$ cat config.mk
export PLATFORM = ihp-sg13g2
export DESIGN_NAME = onehot_reducer_flat
export DESIGN_NICKNAME = d
export VERILOG_FILES = /design/src/rtl/onehot_reducer_if.sv /design/src/rtl/onehot_reducer.sv /design/src/flat_wrapper.sv
export SDC_FILE = /design/constraint.sdc
export NUM_CORES = 1
export LEC_CHECK = 0
export CAP_MARGIN = 20
export CORE_AREA = 30 30 93 96
export DETAILED_ROUTE_END_ITERATION = 6
export DIE_AREA = 0 0 123 126
export DONT_BUFFER_PORTS = 1
export GPL_ROUTABILITY_DRIVEN = 0
export MAX_ROUTING_LAYER = Metal4
export SLEW_MARGIN = 20
export SYNTH_ARGS = -nofsm -noshare
export SYNTH_HDL_FRONTEND = slang
export SYNTH_SLANG_ARGS = --single-unit
$ cat constraint.sdc
create_clock -name clk -period 1 [get_ports clk]
set_input_delay 0.1 -clock clk [delete_from_list [all_inputs] [get_ports clk]]
set_output_delay 0.1 -clock clk [all_outputs]
set_load 0.005 [all_outputs]
$ cat src/rtl/onehot_reducer_if.sv
// onehot_reducer_if: seed/start request and valid/ready result bus of onehot_reducer
interface onehot_reducer_if #(parameter int WIDTH = 4, parameter int STEP_W = $clog2(WIDTH));
    logic              start;
    logic [WIDTH-1:0]  din;
    logic              busy;
    logic              out_valid;
    logic              out_ready;
    logic [WIDTH-1:0]  dout;
    logic [STEP_W-1:0] steps;
    logic              err;
    modport master (output start, din, out_ready, input busy, out_valid, dout, steps, err);
    modport slave  (input start, din, out_ready, output busy, out_valid, dout, steps, err);
endinterface

$ cat src/rtl/onehot_reducer.sv
// onehot_reducer: clears the lowest set bit of a seed each cycle until one-hot, then hands it out.
// ONEHOT_REDUCER_ZERO_ERR_EN: zero seed yields err=1/dout=0 instead of being forced to 1.
module onehot_reducer #(
    parameter int WIDTH  = 4,
    parameter int STEP_W = $clog2(WIDTH)
) (
    input logic clk,
    input logic rst,
    onehot_reducer_if.slave bus
);
    typedef enum logic [1:0] {IDLE, RUN, DONE} state_t;
    state_t            state, state_n;
    logic [WIDTH-1:0]  a, a_n;
    logic [STEP_W-1:0] cnt, cnt_n;
    logic              onehot;
    assign onehot = (a != '0) && ((a & (a - WIDTH'(1))) == '0);
    always_ff @(posedge clk or posedge rst) begin
        if (rst) begin
            state <= IDLE;
            a     <= '0;
            cnt   <= '0;
        end else begin
            state <= state_n;
            a     <= a_n;
            cnt   <= cnt_n;
        end
    end
    always_comb begin
        state_n = state;
        a_n     = a;
        cnt_n   = cnt;
        case (state)
            IDLE: if (bus.start) begin
`ifdef ONEHOT_REDUCER_ZERO_ERR_EN
                a_n = bus.din;
`else
                a_n = (bus.din == '0) ? WIDTH'(1) : bus.din;
`endif
                cnt_n   = '0;
                state_n = RUN;
            end
            RUN: if (onehot || a == '0) state_n = DONE;
            else begin
                a_n   = a & (a - WIDTH'(1));
                cnt_n = cnt + STEP_W'(1);
            end
            DONE: if (bus.out_ready) state_n = IDLE;
            default: state_n = IDLE;
        endcase
    end
    assign bus.busy      = state != IDLE;
    assign bus.out_valid = state == DONE;
    assign bus.dout      = a;
    assign bus.steps     = cnt;
`ifdef ONEHOT_REDUCER_ZERO_ERR_EN
    logic err_q;
    always_ff @(posedge clk or posedge rst) begin
        if (rst) err_q <= 1'b0;
        else if (state == RUN && a == '0) err_q <= 1'b1;
        else if (state == DONE && bus.out_ready) err_q <= 1'b0;
    end
    assign bus.err = err_q;
`else
    assign bus.err = 1'b0;
`endif
endmodule

$ cat src/flat_wrapper.sv
// flat-port wrapper written by rule: the top's interface ports become plain ports
module onehot_reducer_flat 
#(
    parameter int WIDTH  = 4,
    parameter int STEP_W = $clog2(WIDTH)
)
  (clk, rst, bus_start, bus_din, bus_out_ready, bus_busy, bus_out_valid, bus_dout, bus_steps, bus_err);
  onehot_reducer_if #(.WIDTH(WIDTH), .STEP_W(STEP_W)) bus_i ();
  input logic clk;
  input logic rst;
  input wire logic [$bits(bus_i.start)-1:0] bus_start;
  input wire logic [$bits(bus_i.din)-1:0] bus_din;
  input wire logic [$bits(bus_i.out_ready)-1:0] bus_out_ready;
  output wire logic [$bits(bus_i.busy)-1:0] bus_busy;
  output wire logic [$bits(bus_i.out_valid)-1:0] bus_out_valid;
  output wire logic [$bits(bus_i.dout)-1:0] bus_dout;
  output wire logic [$bits(bus_i.steps)-1:0] bus_steps;
  output wire logic [$bits(bus_i.err)-1:0] bus_err;
  assign bus_i.start = bus_start;
  assign bus_i.din = bus_din;
  assign bus_i.out_ready = bus_out_ready;
  assign bus_busy = bus_i.busy;
  assign bus_out_valid = bus_i.out_valid;
  assign bus_dout = bus_i.dout;
  assign bus_steps = bus_i.steps;
  assign bus_err = bus_i.err;
  onehot_reducer #(.WIDTH(WIDTH), .STEP_W(STEP_W)) u_core (.clk(clk), .rst(rst), .bus(bus_i));
endmodule
==> impl_metrics.py, run 1 <==
metrics = {
    "grt": {
        "grt_pass1_vias": 335,
        "grt_pass1_wl_mm": 2.49,
        "grt_use_total": 0.0229,
        "grt_max_degree": 9,
        "antenna_found_initial": 0,
        "gr-total-overflow": 0,
    },
    "routing": {
        "drtPass1Iterations": 3,
        "viasPerCell": 6.05,
        "wl_metal2_um": 775,
        "wl_metal3_um": 918,
        "vias": 339,
        "drt-total-wl_mm": 1.70,
        "wl_metal4_um": 6,
        "wl_per_cell_um": 30.3,
        "drcViolationCount": 0,
        "drt_iter0_markers": 7,
        "antenna_left": 0,
    },
    "sta": {
        "slew_headroom": 0.908,
        "fin_tns_setup_ps": 0,
        "setup_viol": 0,
        "setup_ws_ps": 87.5,
        "fmax_mhz": 1100,
        "post-route-min-period_ps": 912,
        "slew_viol_final": 0,
        "hold_violations": 0,
        "final.setup_skew_ps": 2.50,
        "rsz0062_at_grt": "no",
        "fanout_violations": 0,
        "worst_slew_pin_slew_ps": 230,
        "finalCritPeriodShare": 0.912,
    },
    "final_layout": {
        "finalNetCount": 66,
        "diodes": 0,
        "drive_above_1_share": 0.143,
        "area_growth_syn_to_layout_pct": 2.25,
    },
    "floorplanning": {
        "die-area_um2": 15500,
        "core_um2": 4010,
        "initial_core_util": 0.201,
        "core.rowCount": 17,
        "nWellTaps": 0,
        "die_w_um": 123,
        "io_pins": 17,
        "die_h_um": 126,
    },
    "clocking": {
        "cts_resized": 0,
        "cts.path.max_buffers": 2,
        "clkTransAtPathRegs_ps": 50,
        "hold_buffers": 0,
        "cts_setup_buffers": 0,
        "clockRootBuffer": "buf_2",
        "cts_sinks": 8,
        "insertion_delay_ps": 150,
        "h-tree-depth": 1,
        "cts_made_buffers": 3,
        "cts_tree": "done",
    },
    "synthesis": {
        "yosysUniqueCellTypes": 21,
        "synth_common_cells": "8 x dfrbpq_1, 7 x inv_1, 7 x o21ai_1",
        "synth-simple-area-share": 0.227,
        "syn_area_um2": 806,
        "syn_inst": 52,
        "syn_nets": 60,
        "synth_largest_area_cell": "dfrbpq_1",
        "yosys-top-cells-area": "dfrbpq_1 49%, o21ai_1 7.9%, inv_1 4.7%, mux2_1 4.5%, nand2_1 4.5%",
        "synth_comb_area_leader": "simple AND/OR/NAND/NOR gates",
        "synth_top_flop_cell": "dfrbpq_1",
        "yosys_warnings": 1,
        "synth_mux_area_frac": 0.0450,
        "synth-seq-cells": 8,
        "synth_top_area_share": 0.487,
        "synth.most_common_cell": "dfrbpq_1",
        "syn-mean-instance-area_um2": 15.5,
        "synth_compound_area_frac": 0.146,
        "synthXorXnorAreaFrac": 0,
        "yosysSeqAreaShare": 0.487,
    },
    "setup_path": {
        "arrival_ps": 950,
        "cp_data_required_time_ps": 1030,
        "critPathSlowestCell": "dfrbpq_1",
        "slowest_delay_ps": 250,
        "cp_top_family": "flip-flops",
        "cp-end-kind": "flip-flop",
        "crit_path_max_fanout": 7,
        "cp_cell_sequence": "a21oi_2 > o21ai_1 > and2_2 > mux2_1",
        "startpoint_type": "flip-flop",
        "cp.buffers_inverters": 0,
        "crit_type": "reg2reg",
    },
    "power": {
        "clkPwrFrac": 0.098,
        "combPwrFrac": 0.309,
        "ir_drop_mv": 4.74,
        "seqPwrFrac": 0.594,
        "power_switching_uw": 372,
        "pwr_density_cell_nw_per_um2": 1490,
        "intPower_uw": 858,
        "p_leak_uw": 0.202,
        "switching_share": 0.302,
    },
    "run_status": {
        "status": "completed",
    },
    "place": {
        "post-dp-hpwl_mm": 1.43,
        "numPortBuffers": 0,
        "place_ws_ps": 102,
    },
    "flow_run": {
        "maxCapViolations": 0,
    },
    "hold_path": {
        "hold_path.class": "in2reg",
    },
}
[logic make-up (layout without fill, tap and decap cells)]
family                 after synthesis  after routing
and+or+nand+nor                     20             20
AOI/OAI and AO/OA                   12             12
buffers and inverters                9             13
DFF                                  8              8
muxes                                2              2
other                                1              1
[power by group through the flow]
| stage | Clock (uW) | Sequential, uW | Combinational (uW) |
|---|---|---|---|
| 4_1_cts | 124 | 738 | 386 |
| 3_3_place_gp | 0 | 739 | 379 |
| 3_5_place_dp | 0 | 743 | 384 |
| 6_report | 120 | 730 | 380 |
| 5_1_grt | 143 | 751 | 432 |
| 2_1_floorplan | 0 | 725 | 309 |
[metrics by stage]
| step | instances | hold WS [ps] | area [um2] | total power (uW) | util |
|---|---|---|---|---|---|
| floorplan | 52 | 224 | 806 | 1030 | - |
| global placement | 53 | 234 | 797 | 1120 | 0.199 |
| CTS | 56 | 72.5 | 824 | 1250 | 0.205 |
| global route | 56 | 53.9 | 824 | 1330 | 0.205 |
| finish | 56 | 76.7 | 824 | 1230 | 0.205 |
| detailed placement | 53 | 235 | 797 | 1130 | 0.199 |
[worst register-to-register path, delay by kind of cell (launching register included)]
family,cells,stage delay (ps)
AOI/OAI and AO/OA,2,200
DFF,1,250
muxes,1,170
and+or+nand+nor,1,180
[state kept, by name, indices dropped and copies added, names as in the netlist]
signal	cells
u_core.bus.dout	4
u_core.bus.steps	2
u_core.state	2
[metal layers]
| layer | track usage | up-vias | share of wire |
|---|---|---|---|
| Metal5 | - | - | 0 |
| Metal3 | 0.0333 | 2 | 0.54 |
| Metal2 | 0.0320 | 154 | 0.46 |
| Metal4 | 0 | 0 | 0.0035 |
| Metal1 | - | 183 | - |
[area by class of cell]
type | count | area (um2)
Tie cell | 1 | 7.26
Fill cell | 287 | 3190
Timing Repair Buffer | 3 | 21.8
Multi-Input combinational cell | 34 | 337
Clock buffer | 3 | 27.2
Inverter | 7 | 38.1
Sequential cell | 8 | 392
[cells in the final DEF (no fill, tap or decap), types with 3 or more instances in the layout]
cell / count
inv_1: 7
nor2_1: 4
buf_2: 3
nand2_1: 5
dfrbpq_1: 8
buf_1: 3
o21ai_1: 7
[worst paths after layout]
check | endpoint | slack [ps] | from | depth (start not counted)
setup / recovery | u_core.bus.steps[0] | 90 | u_core.bus.dout[2] | 4
hold / removal | u_core.bus.dout[3] | 80 | bus_din[3] | 1
setup reg to reg | u_core.bus.steps[0] | 90 | u_core.bus.dout[2] | 4
hold reg to reg | u_core.bus.steps[1] | 350 | u_core.bus.steps[1] | 2
max in group asynchronous | u_core.state[0] | 700 | rst | 1
min in group asynchronous | u_core.bus.dout[1] | 280 | rst | 1
(Power assumes the default switching activity.)
==> run 2: changes to the inputs <==
- clock period: 1 -> 0.8 ns (I/O delays scaled with it)
==> impl_metrics.py, run 2 (synthesis gave the netlist of run 1 again) <==
metrics = {
    "run_status": {
        "status": "complete, but fails checks",
        "violations": "setup timing",
    },
    "grt": {
        "grt_pass1_wl_mm": 2.84,
        "grt_max_degree": 9,
        "grt_pass1_vias": 415,
        "gr-total-overflow": 0,
        "antenna_found_initial": 0,
        "grt_use_total": 0.0240,
    },
    "setup_path": {
        "reg2reg_from": "u_core.bus.dout[0]",
        "cp-startpoint": "u_core.bus.dout[0]",
        "arrival_ps": 860,
        "cp_top_family": "flip-flops",
        "cp_data_required_time_ps": 840,
        "r2r_cells": 4,
        "startpoint_type": "flip-flop",
        "slowest_delay_ps": 210,
        "crit_end": "u_core.bus.steps[0]",
        "crit_path_max_fanout": 4,
        "critPathSlowestCell": "dfrbpq_2",
        "r2r_end": "u_core.bus.steps[0]",
        "path_depth": 4,
        "cp.buffers_inverters": 0,
        "cp-end-kind": "flip-flop",
        "r2r_setup_slack_ps": -20,
        "crit_type": "reg2reg",
        "cp_cell_sequence": "a21oi_2 > o21ai_1 > and2_2 > mux2_1",
    },
    "final_layout": {
        "final_cell_area_um2": 916,
        "final_common_cell": "buf_1",
        "most-common-layout-cells": "10 x buf_1, 7 x inv_1, 7 x o21ai_1",
        "area_growth_syn_to_layout_pct": 13.7,
        "fillers": 279,
        "largest_reg_flops": 4,
        "postLayoutCoreUtil": 0.229,
        "diodes": 0,
        "finalNetCount": 74,
        "drive_above_1_share": 0.215,
    },
    "clocking": {
        "cts_sinks": 8,
        "cts_tree": "done",
        "h-tree-depth": 1,
        "clkTransAtPathRegs_ps": 50,
        "clockRootBuffer": "buf_2",
        "insertion_delay_ps": 150,
        "hold_buffers": 0,
        "cts.path.max_buffers": 2,
        "cts_made_buffers": 3,
    },
    "routing": {
        "wl_per_cell_um": 28.5,
        "vias": 364,
        "drtPass1Iterations": 3,
        "antenna_left": 0,
        "drt_iter0_markers": 4,
        "viasPerCell": 5.60,
        "drcViolationCount": 0,
        "drt-total-wl_mm": 1.85,
    },
    "flow_run": {
        "maxCapViolations": 0,
    },
    "sta": {
        "fmax_mhz": 1230,
        "hold_ws_ps": 50.0,
        "post-route-min-period_ps": 815,
        "final.setup_skew_ps": 5.79,
        "fanout_violations": 0,
        "setup_ws_ps": -15.2,
        "worst_slew_pin_slew_ps": 219,
        "fin_tns_setup_ps": -32.1,
        "finalCritPeriodShare": 1.02,
        "hold_violations": 0,
        "rsz0062_at_grt": "yes",
        "setup_viol": 4,
        "slew_headroom": 0.912,
        "slew_viol_final": 0,
    },
    "floorplanning": {
        "core.rowCount": 17,
        "die_h_um": 126,
        "nWellTaps": 0,
        "die-area_um2": 15500,
        "initial_core_util": 0.201,
        "io_pins": 17,
        "core_um2": 4010,
        "die_w_um": 123,
    },
    "power": {
        "ir_drop_mv": 4.81,
        "p_leak_uw": 0.198,
        "pwr_density_cell_nw_per_um2": 1860,
    },
    "hold_path": {
        "hold_path.class": "in2reg",
    },
    "place": {
        "post-dp-hpwl_mm": 1.58,
        "numPortBuffers": 0,
        "place_ws_ps": -16.0,
        "place_area_um2": 862,
    },
}
## run 2: worst min path at each step
stage	slack, ps	to	from	depth (start not counted)
after floorplan	200	u_core.state[1]	bus_out_ready	2
after global placement	220	u_core.bus.dout[3]	bus_din[3]	1
after detailed placement	220	u_core.bus.dout[3]	bus_din[3]	1
after CTS	50	u_core.bus.dout[3]	bus_din[3]	1
after global routing	40	u_core.bus.dout[3]	bus_din[3]	1
final	50	u_core.bus.dout[3]	bus_din[3]	1
## run 2: layout make-up
| cell class | instances | area, um2 | area share |
|---|---|---|---|
| clock buffers | 4 | 34.5 | 0.0376 |
| multi-input cells | 34 | 341 | 0.372 |
| inverters | 7 | 38.1 | 0.0416 |
| tie cells | 1 | 7.26 | 0.00792 |
| repair buffers | 11 | 98.0 | 0.107 |
| flip-flops and latches | 8 | 397 | 0.434 |
## run 2: power breakdown
part	switching, uW	internal (uW)
Combinational	333	295
Sequential	97.2	807
Clock	85.7	88.0
Total	516	1190
## run 2: per-stage QoR
stage | power (uW) | std cells
finish | 1710 | 65
global route | 1840 | 65
global placement | 1520 | 59
detailed placement | 1530 | 59
floorplan | 1310 | 52
CTS | 1730 | 65
## run 2: repair_timing
action                     4_1_cts  5_1_grt
pin swaps                        2        2
gates cloned                     0        0
resized for setup                1        1
setup buffers                    2        0
setup endpoints to repair        6        7
## run 2: metal layers
layer	GRT usage	part of all wire	vias to the layer above	routed length, um
Metal5	-	0	-	0
Metal4	0	0	0	0
Metal3	0.0313	0.48	0	885
Metal2	0.0382	0.52	164	969
Metal1	-	-	200	-
